<file path="src/rtl/quad_decoder_pkg.sv">
// Shared types and helpers for the quadrature decoder.
package quad_decoder_pkg;

    typedef logic [1:0] phase_t;

    typedef enum logic {
        INIT = 1'b0,
        RUN  = 1'b1
    } state_t;

    // Mod-4 phase differences between successive samples.
    localparam phase_t PH_UP  = 2'd1;
    localparam phase_t PH_DN  = 2'd3;
    localparam phase_t PH_ILL = 2'd2;

    // Gray-coded {A,B} to phase index: 00->0, 01->1, 11->2, 10->3.
    function automatic phase_t ab_to_phase(input logic a, input logic b);
        phase_t ph;
        case ({a, b})
            2'b00:   ph = 2'd0;
            2'b01:   ph = 2'd1;
            2'b11:   ph = 2'd2;
            default: ph = 2'd3;
        endcase
        return ph;
    endfunction

endpackage

</file>
<file path="src/rtl/quad_filter.sv">
// Glitch filter for one synchronized encoder phase: the output follows the
// input only after FILTER_LEN consecutive samples that differ from it.
module quad_filter #(
    parameter int FILTER_LEN = 3
) (
    input  logic clk,
    input  logic reset,
    input  logic din,
    output logic dout
);

    localparam logic [3:0] RELOAD = 4'(FILTER_LEN - 1);

    logic       dout_q, dout_d;
    logic [3:0] cnt_q, cnt_d;

    // Down-count while the input disagrees with the output; flip at terminal count.
    always_comb begin
        dout_d = dout_q;
        cnt_d  = cnt_q;
        if (din == dout_q) begin
            cnt_d = RELOAD;
        end else if (cnt_q == 4'd0) begin
            dout_d = din;
            cnt_d  = RELOAD;
        end else begin
            cnt_d = cnt_q - 4'd1;
        end
    end

    // Filter state registers.
    always_ff @(posedge clk) begin
        if (reset) begin
            dout_q <= 1'b0;
            cnt_q  <= RELOAD;
        end else begin
            dout_q <= dout_d;
            cnt_q  <= cnt_d;
        end
    end

    assign dout = dout_q;

endmodule

</file>
<file path="src/rtl/quad_decoder.sv">
// Quadrature decoder with loadable position counter and sticky error flag.
// Optional glitch filter on each phase enabled by QUAD_DEC_FILTER_EN.
//
// state | meaning
// INIT  | waiting for the input pipeline to settle, then capture the phase
// RUN   | decoding transitions against the previous phase
module quad_decoder #(
    parameter int SIZE       = 4,
    parameter int FILTER_LEN = 3
) (
    input  logic            clk,
    input  logic            reset,
    input  logic            quad_a,
    input  logic            quad_b,
    input  logic            load,
    input  logic [SIZE-1:0] data,
    input  logic            err_clr,
    output logic [SIZE-1:0] out,
    output logic            step,
    output logic            up_dwn,
    output logic            err
);

    import quad_decoder_pkg::*;

    // A bad override is reported even when the filter is compiled out.
    if (FILTER_LEN < 2 || FILTER_LEN > 15) begin : g_bad_filter_len
        $error("quad_decoder: FILTER_LEN must be in 2..15");
    end

    logic [1:0] sync1_q, sync1_d, sync2_q, sync2_d;
    logic       a_f, b_f;

    // Two-flop synchronizer for both phases.
    always_comb begin
        sync1_d = {quad_a, quad_b};
        sync2_d = sync1_q;
    end

    // Synchronizer registers.
    always_ff @(posedge clk) begin
        if (reset) begin
            sync1_q <= 2'b00;
            sync2_q <= 2'b00;
        end else begin
            sync1_q <= sync1_d;
            sync2_q <= sync2_d;
        end
    end

    // Cycles after reset before the decoder's input reflects the pins:
    // the synchronizer depth, plus the filter length when present.
`ifdef QUAD_DEC_FILTER_EN
    localparam logic [4:0] SETTLE = 5'(2 + FILTER_LEN);

    quad_filter #(.FILTER_LEN(FILTER_LEN)) u_filt_a (
        .clk   (clk),
        .reset (reset),
        .din   (sync2_q[1]),
        .dout  (a_f)
    );

    quad_filter #(.FILTER_LEN(FILTER_LEN)) u_filt_b (
        .clk   (clk),
        .reset (reset),
        .din   (sync2_q[0]),
        .dout  (b_f)
    );
`else
    localparam logic [4:0] SETTLE = 5'd2;

    assign a_f = sync2_q[1];
    assign b_f = sync2_q[0];
`endif

    state_t          state_q, state_d;
    logic [4:0]      settle_q, settle_d;
    phase_t          prev_q, prev_d;
    logic [SIZE-1:0] out_q, out_d;
    logic            step_q, step_d;
    logic            up_q, up_d;
    logic            err_q, err_d;
    phase_t          cur_ph, delta;

    // Decode the phase change and compute the next count, step, direction and error.
    always_comb begin
        cur_ph   = ab_to_phase(a_f, b_f);
        delta    = cur_ph - prev_q;
        state_d  = state_q;
        settle_d = settle_q;
        prev_d   = prev_q;
        out_d    = out_q;
        step_d   = 1'b0;
        up_d     = up_q;
        err_d    = err_q;

        if (err_clr) begin
            err_d = 1'b0;
        end

        case (state_q)
            INIT: begin
                if (settle_q == 5'd0) begin
                    prev_d  = cur_ph;
                    state_d = RUN;
                end else begin
                    settle_d = settle_q - 5'd1;
                end
            end
            RUN: begin
                prev_d = cur_ph;
                case (delta)
                    PH_UP: begin
                        step_d = 1'b1;
                        up_d   = 1'b1;
                        out_d  = out_q + 1'b1;
                    end
                    PH_DN: begin
                        step_d = 1'b1;
                        up_d   = 1'b0;
                        out_d  = out_q - 1'b1;
                    end
                    PH_ILL: begin
                        err_d = 1'b1;
                    end
                    default: ;
                endcase
            end
            default: state_d = INIT;
        endcase

        if (load) begin
            out_d = data;
        end
    end

    // Decoder and output registers.
    always_ff @(posedge clk) begin
        if (reset) begin
            state_q  <= INIT;
            settle_q <= SETTLE;
            prev_q   <= 2'd0;
            out_q    <= '0;
            step_q   <= 1'b0;
            up_q     <= 1'b1;
            err_q    <= 1'b0;
        end else begin
            state_q  <= state_d;
            settle_q <= settle_d;
            prev_q   <= prev_d;
            out_q    <= out_d;
            step_q   <= step_d;
            up_q     <= up_d;
            err_q    <= err_d;
        end
    end

    assign out    = out_q;
    assign step   = step_q;
    assign up_dwn = up_q;
    assign err    = err_q;

endmodule
</file>
<file path="config.mk">
export PLATFORM = asap7
export DESIGN_NAME = quad_decoder
export DESIGN_NICKNAME = d
export VERILOG_FILES = /design/src/rtl/quad_decoder_pkg.sv /design/src/rtl/quad_filter.sv /design/src/rtl/quad_decoder.sv
export SDC_FILE = /design/constraint.sdc
export NUM_CORES = 1
export LEC_CHECK = 0
export BUFFER_PORTS_ARGS = -buffer_cell BUFx2_ASAP7_75t_R
export CORE_MARGIN = 3
export CORE_UTILIZATION = 50
export CORNER = BC
export CTS_BUF_LIST = BUFx16f_ASAP7_75t_R
export CTS_CLUSTER_DIAMETER = 10
export DETAILED_ROUTE_END_ITERATION = 16
export PLACE_DENSITY = 0.74
export SETUP_SLACK_MARGIN = 20.0
export SYNTH_ARGS = -nofsm -noshare
export SYNTH_HDL_FRONTEND = slang
export SYNTH_SLANG_ARGS = --single-unit
</file>
<file path="constraint.sdc">
# times in ps, capacitances in fF
create_clock -name clk -period 585 [get_ports clk]
set_input_delay 117 -clock clk [delete_from_list [all_inputs] [get_ports clk]]
set_output_delay 117 -clock clk [all_outputs]
set_load 1 [all_outputs]
</file>
[Yosys cells after proc, flatten, opt, wreduce, memory -nomap -nowiden]
Index checks and enable logic that the tools add are counted.
Word-level totals
  logic and storage cells: 44
  bits in latches: 0
  memories: 0
  bits in registers: 19
  memory bits (read-only): 0
  input bits: 10
  output and inout port bits: 7
  RAM bits: 0
Operators by class
  add/sub/neg operators: 4
  equality and inequality tests: 6
  mux-type cells: 13
  reductions and logical operators: 10
  divide/modulo/power cells: 0
  bitwise operators: 2
  $mul: 0
  shifts and indexed selects: 0
  order comparisons: 0
Operators by type and width (number)
  2-to-1 mux 4 bit: 2
  case mux 4 bit (2 select lines): 1
  equality test 2 bit (second input constant): 3
  2-to-1 mux 1 bit: 6
  case mux 2 bit (3 select lines): 1
  AND reduction 2 bit: 3
  zero test 5 bit: 1
  subtractor 5 x 1 -> 5 bit (second input constant): 1
  adder 4 x 1 -> 4 bit (second input constant): 1
  equality test 2 x 1 -> 1 bit (second input constant): 2
  case mux 2 bit (2 select lines): 1
  nonzero test 2 bit: 2
  OR reduction 2 bit: 2
  subtractor 4 x 1 -> 4 bit (second input constant): 1
  nonzero test 3 bit: 1
  zero test 2 bit: 1
  2-to-1 mux 2 bit: 1
  inequality test 2 bit (second input constant): 1
  inverter 1 bit: 2
  case mux 1 bit (2 select lines): 1
  subtractor 2 bit: 1

[Logic depth before layout (Yosys ltp)]
Gate-level depths: netlist of the first run.
  depth after elaboration: 7
  gate-level depth with buffers: 9
  depth with buffers taken out: 9

[Worst setup path before layout of the first run]
No wires, ideal clock.
  path type: reg2reg
  from: register sync2_q[1]
  to: register out_q[2], in the netlist out[2]
  setup time: 15.4 ps
  path buffers: 0
  clock period less this slack: 242.8 ps
  stages on the path, launching flop included: 10
  data required time: 569.6 ps
  arrival time: 227.4 ps
  path slack: 342.2 ps
  cells stage by stage: DFFHQNx1 XOR2x2 OR3x2 AND2x2 FAx1 INVx1 NAND2x1 OR3x1 AND4x1 AO32x1
On the way
  cells in the longest elaborated chain, start to end: 7
  elaborated cells on any way between the ends: 12
  classes of those cells: 1 x add/sub; 4 x eq/ne; 4 x mux; 3 x reduce/logical
Ends and longest elaborated chain
  from (decl): line quad_decoder.sv:31  | logic [1:0] sync1_q, sync1_d, sync2_q, sync2_d;
  from (signal assigned): line quad_decoder.sv:47  | sync2_q <= sync2_d;
  equality test 2 bit, or another cell as far along: line quad_decoder_pkg.sv:19  | case ({a, b})
  case mux 2 bit (3 select lines) (*): line quad_decoder_pkg.sv:19
  subtractor 2 bit (*): line quad_decoder.sv:88  | delta = cur_ph - prev_q;
  equality test 2 bit / equality test 2 x 1 -> 1 bit (equally long branches): line quad_decoder.sv:112  | case (delta)
  case mux 4 bit (2 select lines): line quad_decoder.sv:112
  2-to-1 mux 4 bit: line quad_decoder.sv:101  | case (state_q)
  2-to-1 mux 4 bit: line quad_decoder.sv:132  | if (load) begin
  to (signal assigned): line quad_decoder.sv:151  | out_q <= out_d;
  to (decl): line quad_decoder.sv:79  | logic [SIZE-1:0] out_q, out_d;
Every way passes the cells marked *; elsewhere a longest branch is shown, timed or not. The select of a mux whose other input is x is not followed.
A chain may end at the register's enable or synchronous reset.

[Final worst setup path of the first run]
  from: register sync2_q[1]
  to: register out_q[3], in the netlist out[3]
Same word-level chain as after synthesis.

==> impl_metrics.env, run 1 <==
export IMPL_status="finished, final reports clean"
export IMPL_p_leak_nw=11.0
export IMPL_top_layer="M5"
export IMPL_worstPathCellList="XOR2x2 -> OR3x2 -> AND2x2 -> FAx1 -> INVx1 -> OR4x1 -> AND3x1 -> OR3x2"
export IMPL_syn_nets=122
export IMPL_cp_start_kind="flip-flop"
export IMPL_min_period_ps=250
export IMPL_cts_tree="built"
export IMPL_die_w_um=11.4
export IMPL_vias=948
export IMPL_syn_area_um2=14.4
export IMPL_via_per_inst=5.89
export IMPL_wl_m2_um=98
export IMPL_start_util_pct=56.0
export IMPL_grt_first_pass_wirelength_um=424
export IMPL_maxCapViolCount=0
export IMPL_slew_headroom_pct=80.7
export IMPL_rsz0062_at_grt="no"
export IMPL_io_pins=17
export IMPL_layout_nets=137
export IMPL_period_share_pct=42.7
export IMPL_setup_viol=0
export IMPL_grt_overflow_total=0
export IMPL_synthArstFlopShare_pct=0
export IMPL_drc=0
export IMPL_placed_area_um2=16.0
export IMPL_io_buffers=16
export IMPL_grt_usage_pct=2.65
export IMPL_synthCells=111
export IMPL_finalWeightedCongestion=0.490
export IMPL_min_path_type="reg -> reg"
export IMPL_worstPathMaxFanout=6
export IMPL_fmax_mhz=4000
export IMPL_critPathSlowestCell="DFFHQNx1"
export IMPL_ys_ff_latch=19
export IMPL_wl_per_cell_um=1.69
export IMPL_finalHoldViolations=0
export IMPL_postCtsSetupRepairBufs=0
export IMPL_clk_latency_ps=29
export IMPL_avgSynthCellArea_um2=0.130
export IMPL_ys_seq_area_share_pct=38.5
export IMPL_drive_gt1_share_pct=36.8
export IMPL_die_height_um=11.4
export IMPL_slew_violations=0
export IMPL_htreeDepth=1
export IMPL_dp_hpwl_um=215
export IMPL_core_rowCount=18
export IMPL_dr_wl_m4_um=41
export IMPL_path_class="reg -> reg"
export IMPL_grt_pass1_vias=946
export IMPL_crit_buf_inv=1
export IMPL_cts_sinks=19
export IMPL_synth_ff_type="DFFHQNx1"
export IMPL_areaGrowthSynthToFinish_pct=20.3
export IMPL_root_buffer="BUFx16f"
export IMPL_clkTransAtPathRegs_ps=8
export IMPL_cts_hold_buf=0
export IMPL_cp_end_kind="flip-flop"
export IMPL_yosysWarnings=1
export IMPL_num_antenna_cells=0
export IMPL_finalInstanceArea_um2=17.3
export IMPL_skew_ps=1.23
export IMPL_cp_data_required_time_ps=610
export IMPL_cpMostUsedCell="OR3x2"
export IMPL_die_area_um2=129
export IMPL_core_area_um2=25.7
export IMPL_drt_wl_total_um=272
export IMPL_vdd_drop_max_mv=7.86
export IMPL_p_per_area_mw_per_mm2=14800
export IMPL_arrival_ps=275
export IMPL_crit_family="simple AND/OR/NAND/NOR gates"
export IMPL_ctsLongestPathBuffers=2
export IMPL_worst_pin_slew_ps=61.6
export IMPL_cts_buffers=3
export IMPL_synth_cell_types=27
export IMPL_setup_tns_ps=0
export IMPL_firstDrtPassIters=3
export IMPL_max_stage_delay_ps=50
export IMPL_routed_wl_m3_um=116
export IMPL_power_mw=0.256
export IMPL_cts_resized=0
export IMPL_grt_max_degree=13
export IMPL_antenna_left=0
export IMPL_drt_iter0_drc=18
==> cell usage in the layout, fill, tap and decap left out, types with 2 or more instances in the layout <==
| cell type | n |
|---|---|
| AOI211x1 | 2 |
| NOR2x1 | 10 |
| AND3x1 | 5 |
| AND2x2 | 6 |
| OA211x2 | 2 |
| BUFx16f | 4 |
| OA21x2 | 5 |
| XOR2x2 | 2 |
| INVx1 | 16 |
| BUFx2 | 16 |
| NAND2x1 | 5 |
| AO21x1 | 6 |
| OR3x2 | 2 |
| AND5x1 | 2 |
| OR2x2 | 3 |
| OR3x1 | 5 |
| AND4x1 | 2 |
| XNOR2x2 | 4 |
| DFFHQNx1 | 19 |
| AO32x1 | 2 |
==> worst paths after layout <==
check	start	end	slack, ps	cells past startpoint
worst max register to register	sync2_q[1]$_SDFF_PP0_	out[3]$_SDFFE_PP0P_	335	8
worst min-delay path	sync1_q[1]$_SDFF_PP0_	sync2_q[1]$_SDFF_PP0_	34	1
worst max-delay path	sync2_q[1]$_SDFF_PP0_	out[3]$_SDFFE_PP0P_	335	8
worst min register to register	sync1_q[1]$_SDFF_PP0_	sync2_q[1]$_SDFF_PP0_	34	1
==> cells in the mapped netlist (3+ instances only) <==
master,instances,share of area [%]
INVx1,16,4.9
OA21x2,5,3.5
BUFx2,4,2.0
AND3x1,5,3.0
XNOR2x2,4,4.5
DFFHQNx1,19,39
AO21x1,6,3.6
OR2x2,3,1.8
AND2x2,6,3.6
OR3x1,5,3.0
NAND2x1,5,3.0
NOR2x1,10,6.1
==> area by class of cell <==
type / instances / area [um^2]
Timing Repair Buffer: 16 / 1.17
Tap cell: 36 / 1.05
Sequential cell: 19 / 5.54
Clock buffer: 4 / 1.28
Fill cell: 149 / 8.41
Inverter: 16 / 0.700
Multi-Input combinational cell: 70 / 7.57
==> stage by stage <==
stage / worst slack [ps] / hold WS, ps / util [%] / cells
5_1_grt: 328 / 34.6 / 67.3 / 161
6_report: 335 / 33.9 / 67.3 / 161
3_3_place_gp: 329 / 33.0 / 62.3 / 157
3_5_place_dp: 329 / 33.3 / 62.3 / 157
4_1_cts: 336 / 33.9 / 67.3 / 161
2_1_floorplan: 342 / 32.8 / - / 111
==> metal layers <==
| layer | vias up | track usage, % |
|---|---|---|
| M5 | 0 | 1.15 |
| M6 | 0 | 0 |
| M2 | 496 | 5.03 |
| M4 | 10 | 2.30 |
| M7 | - | 0 |
| M3 | 49 | 4.63 |
| M1 | 393 | - |
==> state kept, by name (all words and copies together) (netlist names) <==
register,flops
prev_q,2
state_q,1
sync1_q,2
sync2_q,2
err,1
out,4
up_dwn,1
step,1
settle_q,5
==> kinds of logic after synthesis <==
kind of cell,share of synthesized area (%)
adder cells (fa/ha/maj),1.42
buffers and inverters,8.92
AO/OA/AOI/OAI,16.4
XOR/XNOR,6.69
AND/OR/NAND/NOR,28.1
flip-flops,38.5
==> report_power, final <==
part	leakage (nW)	switching [mW]	internal (mW)
clock	1.30	0.0210	0.0621
combinational	6.68	0.0387	0.0493
sequential	3.02	0.0154	0.0696
total	11.0	0.0752	0.181
No activity file was read; power rests on OpenSTA's default activity.
==> inputs of run 2 (changes only) <==
clock period = 250 ps   (was 585 ps; I/O delays follow)
==> impl_metrics.env, run 2 (synthesis results as in run 1) <==
export IMPL_root_buffer="BUFx16f"
export IMPL_period_share_pct=90.1
export IMPL_final_common_cell="DFFHQNx1"
export IMPL_num_antenna_cells=0
export IMPL_drive_gt1_share_pct=38.9
export IMPL_antenna_left=0
export IMPL_cts_buffers=3
export IMPL_min_path_type="reg -> reg"
export IMPL_wl_per_cell_um=1.60
export IMPL_vdd_drop_max_mv=12.6
export IMPL_skew_ps=1.62
export IMPL_wl_m2_um=103
export IMPL_routed_wl_m3_um=113
export IMPL_critPathSlowestCell="DFFHQNx1"
export IMPL_layout_nets=143
export IMPL_p_leak_nw=11.5
export IMPL_setup_viol=0
export IMPL_rsz0062_at_grt="no"
export IMPL_core_rowCount=18
export IMPL_die_height_um=11.4
export IMPL_min_period_ps=225
export IMPL_max_stage_delay_ps=39
export IMPL_cp_data_required_time_ps=275
export IMPL_drt_wl_total_um=267
export IMPL_stdcell_count=167
export IMPL_grt_usage_pct=2.60
export IMPL_regMostFlops="settle_q"
export IMPL_cp_start_kind="flip-flop"
export IMPL_cts_tree="built"
export IMPL_cp_end_kind="flip-flop"
export IMPL_path_class="reg -> reg"
export IMPL_fmax_mhz=4440
export IMPL_grt_overflow_total=0
export IMPL_areaGrowthSynthToFinish_pct=22.4
export IMPL_worstPathCellList="XOR2x2 -> OR3x2 -> AND2x4 -> FAx1 -> INVx1 -> OR4x1 -> AND3x1 -> OR3x2"
export IMPL_arrival_ps=250
export IMPL_ctsLongestPathBuffers=2
export IMPL_drt_iter0_drc=17
export IMPL_grt_first_pass_wirelength_um=423
export IMPL_worstPathMaxFanout=4
export IMPL_cts_resized=0
export IMPL_io_pins=17
export IMPL_grt_pass1_vias=918
export IMPL_core_area_um2=25.7
export IMPL_start_util_pct=56.0
export IMPL_cts_hold_buf=0
export IMPL_clk_latency_ps=29
export IMPL_firstDrtPassIters=2
export IMPL_finalWeightedCongestion=0.467
export IMPL_die_area_um2=129
export IMPL_grt_max_degree=13
export IMPL_clkTransAtPathRegs_ps=8
export IMPL_drc=0
export IMPL_via_per_inst=5.98
export IMPL_die_w_um=11.4
export IMPL_dr_wl_m4_um=27
export IMPL_cts_sinks=19
export IMPL_slew_headroom_pct=81.3
export IMPL_post_place_cells=160
export IMPL_htreeDepth=1
export IMPL_cpMostUsedCell="OR3x2"
export IMPL_io_buffers=16
export IMPL_slew_violations=0
export IMPL_final_cell_mix="DFFHQNx1 (19), INVx1 (17), BUFx2 (16), NOR2x1 (10)"
export IMPL_status="finished, final reports clean"
export IMPL_setup_tns_ps=0
export IMPL_p_per_area_mw_per_mm2=32900
export IMPL_largest_register_ffs=5
export IMPL_fill_cells=128
export IMPL_dp_hpwl_um=210
export IMPL_maxCapViolCount=0
export IMPL_worst_pin_slew_ps=59.8
export IMPL_finalHoldViolations=0
export IMPL_vias=998
-- run 2: worst max-delay path: cells and delay by family (launching register included) --
kind                       cells  cell delay [ps]
and+or+nand+nor                5              117
DFF                            1               39
xor gates and xnor gates       1               26
adders and majority gates      1               22
buffers and inverters          1               14
-- run 2: where the power goes --
group	switching [mW]	internal, mW	total, mW
clock	0.0456	0.110	0.156
combinational	0.0974	0.129	0.227
sequential	0.0334	0.163	0.196
-- run 2: timing repair --
item	in CTS	in global routing
setup buffers	1	2
endpoints found under the setup margin	2	2
hold endpoints to repair	0	0
pin swaps	1	3
-- run 2: final cells by class --
class                      count  area [um^2]  area share, %
multi-input combinational     70         7.63           43.3
sequential                    19         5.54           31.5
timing repair buffer          22         1.69           9.60
tap                           36         1.05           5.96
clock buffer                   3        0.962           5.46
inverter                      16        0.700           3.97
clock inverter                 1       0.0437          0.248
-- run 2: path summary, 6_finish.rpt --
| kind | end | cells after the start | start | slack [ps] |
|---|---|---|---|---|
| min | sync2_q[1]$_SDFF_PP0_ | 1 | sync1_q[1]$_SDFF_PP0_ | 33 |
| max reg2reg | out[3]$_SDFFE_PP0P_ | 8 | sync2_q[1]$_SDFF_PP0_ | 25 |
| max | out[3]$_SDFFE_PP0P_ | 8 | sync2_q[1]$_SDFF_PP0_ | 25 |
| min reg2reg | sync2_q[1]$_SDFF_PP0_ | 1 | sync1_q[1]$_SDFF_PP0_ | 33 |
-- run 2: per-layer routing --
layer  global-route usage [%]  up-vias
M5                       1.53        2
M7                          0        -
M3                       4.39       55
M2                       5.36      522
M4                       1.58       14
M6                          0        0
M1                          -      405
-- run 2: stage by stage --
stage / hold WS [ps] / power (mW) / util (%) / setup slack [ps] / area [um^2]
2_1_floorplan: 32.8 / 0.393 / - / 8.18 / 14.4
3_3_place_gp: 33.2 / 0.411 / 63.5 / 16.1 / 16.3
3_5_place_dp: 33.5 / 0.415 / 63.5 / 14.7 / 16.3
4_1_cts: 33.3 / 0.576 / 67.8 / 21.5 / 17.4
5_1_grt: 33.0 / 0.594 / 68.5 / 20.8 / 17.6
6_report: 32.7 / 0.579 / 68.5 / 24.7 / 17.6
==> inputs of run 3 (changes only) <==
CORE_UTILIZATION = 30   (was 50)
PLACE_DENSITY = 0.5   (was 0.74)
clock period = 240 ps   (was 250 ps; I/O delays follow)
==> impl_metrics.env, run 3 (synthesis results as in run 1) <==
export IMPL_status="finished, final reports clean"
export IMPL_ctsLongestPathBuffers=2
export IMPL_min_period_ps=223
export IMPL_r2r_end="out[3]$_SDFFE_PP0P_"
export IMPL_final_setup_worst_slack_ps=16.5
export IMPL_final_cell_mix="DFFHQNx1 (19), INVx1 (16), BUFx2 (16), NOR2x1 (10), BUFx3 (9)"
export IMPL_p_per_area_mw_per_mm2=33700
export IMPL_io_buffers=16
export IMPL_reg2reg_slack_ps=17
export IMPL_busiest_layer="M2"
export IMPL_core_rowCount=24
export IMPL_die_w_um=12.9
export IMPL_arrival_ps=248
export IMPL_cts_tree="built"
export IMPL_io_pins=17
export IMPL_cts_buffers=3
export IMPL_grt_first_pass_wirelength_um=431
export IMPL_max_stage_delay_ps=39
export IMPL_cp_start_kind="flip-flop"
export IMPL_crit_buf_inv=1
export IMPL_path_class="reg -> reg"
export IMPL_grt_pass1_vias=870
export IMPL_stdcell_count=182
export IMPL_finalHoldViolations=0
export IMPL_core_area_um2=44.4
export IMPL_post_place_ws_ps=10.1
export IMPL_grt_overflow_total=0
export IMPL_drt_wl_total_um=272
export IMPL_maxCapViolCount=0
export IMPL_wl_per_cell_um=1.49
export IMPL_start_util_pct=32.4
export IMPL_slew_violations=0
export IMPL_dp_hpwl_um=212
export IMPL_min_path_cells=2
export IMPL_worst_pin_slew_ps=49.3
export IMPL_grt_use_m3_pct=3.29
export IMPL_clkTransAtPathRegs_ps=8
export IMPL_use_m4_pct=1.65
export IMPL_critPathSlowestCell="DFFHQNx1"
export IMPL_htreeDepth=1
export IMPL_hp_start="quad_b"
export IMPL_path_depth=8
export IMPL_ff2ff_path_depth=8
export IMPL_grt_usage_pct=2.07
export IMPL_num_antenna_cells=0
export IMPL_firstDrtPassIters=2
export IMPL_drc=0
export IMPL_final_common_cell="DFFHQNx1"
export IMPL_worstPathCellList="XOR2x2 -> OR3x2 -> AND2x4 -> FAx1 -> INVx1 -> OR4x1 -> AND3x1 -> OR3x2"
export IMPL_min_path_type="in -> reg"
export IMPL_die_height_um=12.9
export IMPL_fmax_mhz=4470
export IMPL_placed_area_um2=17.0
export IMPL_fin_util_pct=41.0
export IMPL_clockPowerShare_pct=26.7
export IMPL_setup_viol=0
export IMPL_drt_iter0_drc=23
export IMPL_finalInstanceArea_um2=18.2
export IMPL_internal_power_mw=0.430
export IMPL_slew_headroom_pct=84.6
export IMPL_use_m2_pct=4.48
export IMPL_die_area_um2=167
export IMPL_cp_data_required_time_ps=265
export IMPL_period_share_pct=93.1
export IMPL_grt_max_degree=12
export IMPL_worstPathMaxFanout=3
export IMPL_clk_latency_ps=28
export IMPL_crit_family="simple AND/OR/NAND/NOR gates"
export IMPL_r2r_start="prev_q[0]$_SDFFE_PP0P_"
export IMPL_cpMostUsedCell="OR3x2"
export IMPL_seq_power_share_pct=32.8
export IMPL_fill_cells=243
export IMPL_layout_nets=146
export IMPL_finalWeightedCongestion=0.485
export IMPL_largest_register_ffs=5
export IMPL_swShare_pct=29.9
export IMPL_cts_hold_buf=0
export IMPL_pwr_share_comb_pct=40.5
export IMPL_drive_gt1_share_pct=41.0
export IMPL_areaGrowthSynthToFinish_pct=26.8
export IMPL_cp_end_kind="flip-flop"
export IMPL_rsz0062_at_grt="yes"
export IMPL_cts_sinks=19
export IMPL_vdd_drop_max_mv=7.40
export IMPL_post_place_cells=175
export IMPL_vias=962
export IMPL_regMostFlops="settle_q"
export IMPL_p_leak_nw=11.8
export IMPL_p_sw_mw=0.184
export IMPL_root_buffer="BUFx16f"
export IMPL_antenna_left=0
export IMPL_hold_path_endpoint="sync1_q[0]$_SDFF_PP0_"
export IMPL_skew_ps=1.38
export IMPL_via_per_inst=5.29
-- run 3: cell types whose count changed in the layout (fill, tap and decap cells not counted), sizes merged --
| cell | change |
|---|---|
| BUF | +3 |
-- run 3: metal layers --
| layer | wire length, um | share of wire [%] | up-vias |
|---|---|---|---|
| M1 | - | - | 411 |
| M2 | 119 | 44 | 502 |
| M3 | 111 | 41 | 38 |
| M4 | 29 | 11 | 11 |
| M5 | 12 | 4.4 | 0 |
| M6 | 0 | 0 | 0 |
| M7 | 0 | 0 | - |
-- run 3: metrics by stage --
| step | power, mW | setup TNS [ps] | hold slack (ps) |
|---|---|---|---|
| after floorplan | 0.410 | -3.53 | 32.8 |
| after global placement | 0.441 | 0 | 32.9 |
| after detailed placement | 0.444 | 0 | 33.3 |
| after CTS | 0.613 | 0 | 30.8 |
| after global routing | 0.634 | 0 | 30.2 |
| final | 0.614 | 0 | 31.6 |
-- run 3: final cells by class --
class	instances	area [um^2]	area share, %
clock buffer	3	0.962	5.28
clock inverter	1	0.0583	0.320
inverter	16	0.700	3.84
multi-input combinational	70	7.63	41.8
sequential	19	5.54	30.4
tap	48	1.40	7.67
timing repair buffer	25	1.95	10.7
-- run 3: worst max path at each step --
stage,end,slack (ps),start
after floorplan,out[2]$_SDFFE_PP0P_,-2,sync2_q[1]$_SDFF_PP0_
after global placement,out[3]$_SDFFE_PP0P_,13,sync2_q[1]$_SDFF_PP0_
after detailed placement,out[3]$_SDFFE_PP0P_,10,prev_q[0]$_SDFFE_PP0P_
after CTS,out[3]$_SDFFE_PP0P_,17,prev_q[0]$_SDFFE_PP0P_
after global routing,out[2]$_SDFFE_PP0P_,11,prev_q[0]$_SDFFE_PP0P_
final,out[3]$_SDFFE_PP0P_,17,prev_q[0]$_SDFFE_PP0P_
-- run 3: power groups by stage --
stage,clock [mW],sequential [mW],combinational (mW)
detailed placement,0,0.204,0.239
finish,0.164,0.201,0.249
global placement,0,0.204,0.237
global route,0.170,0.203,0.261
floorplan,0,0.198,0.212
CTS,0.166,0.202,0.246
-- run 3: timing repair --
action,in CTS,in global routing
endpoints found under the setup margin,2,2
setup buffers,2,1
pin swaps,4,1
resized for setup,0,0
-- run 3: worst reg2reg max path, delay by kind of cell (launching register included) --
family / cells / stage delay (ps)
XOR/XNOR: 1 / 26
adder cells (fa/ha/maj): 1 / 25
buffers and inverters: 1 / 15
flip-flops: 1 / 39
AND/OR/NAND/NOR: 5 / 115
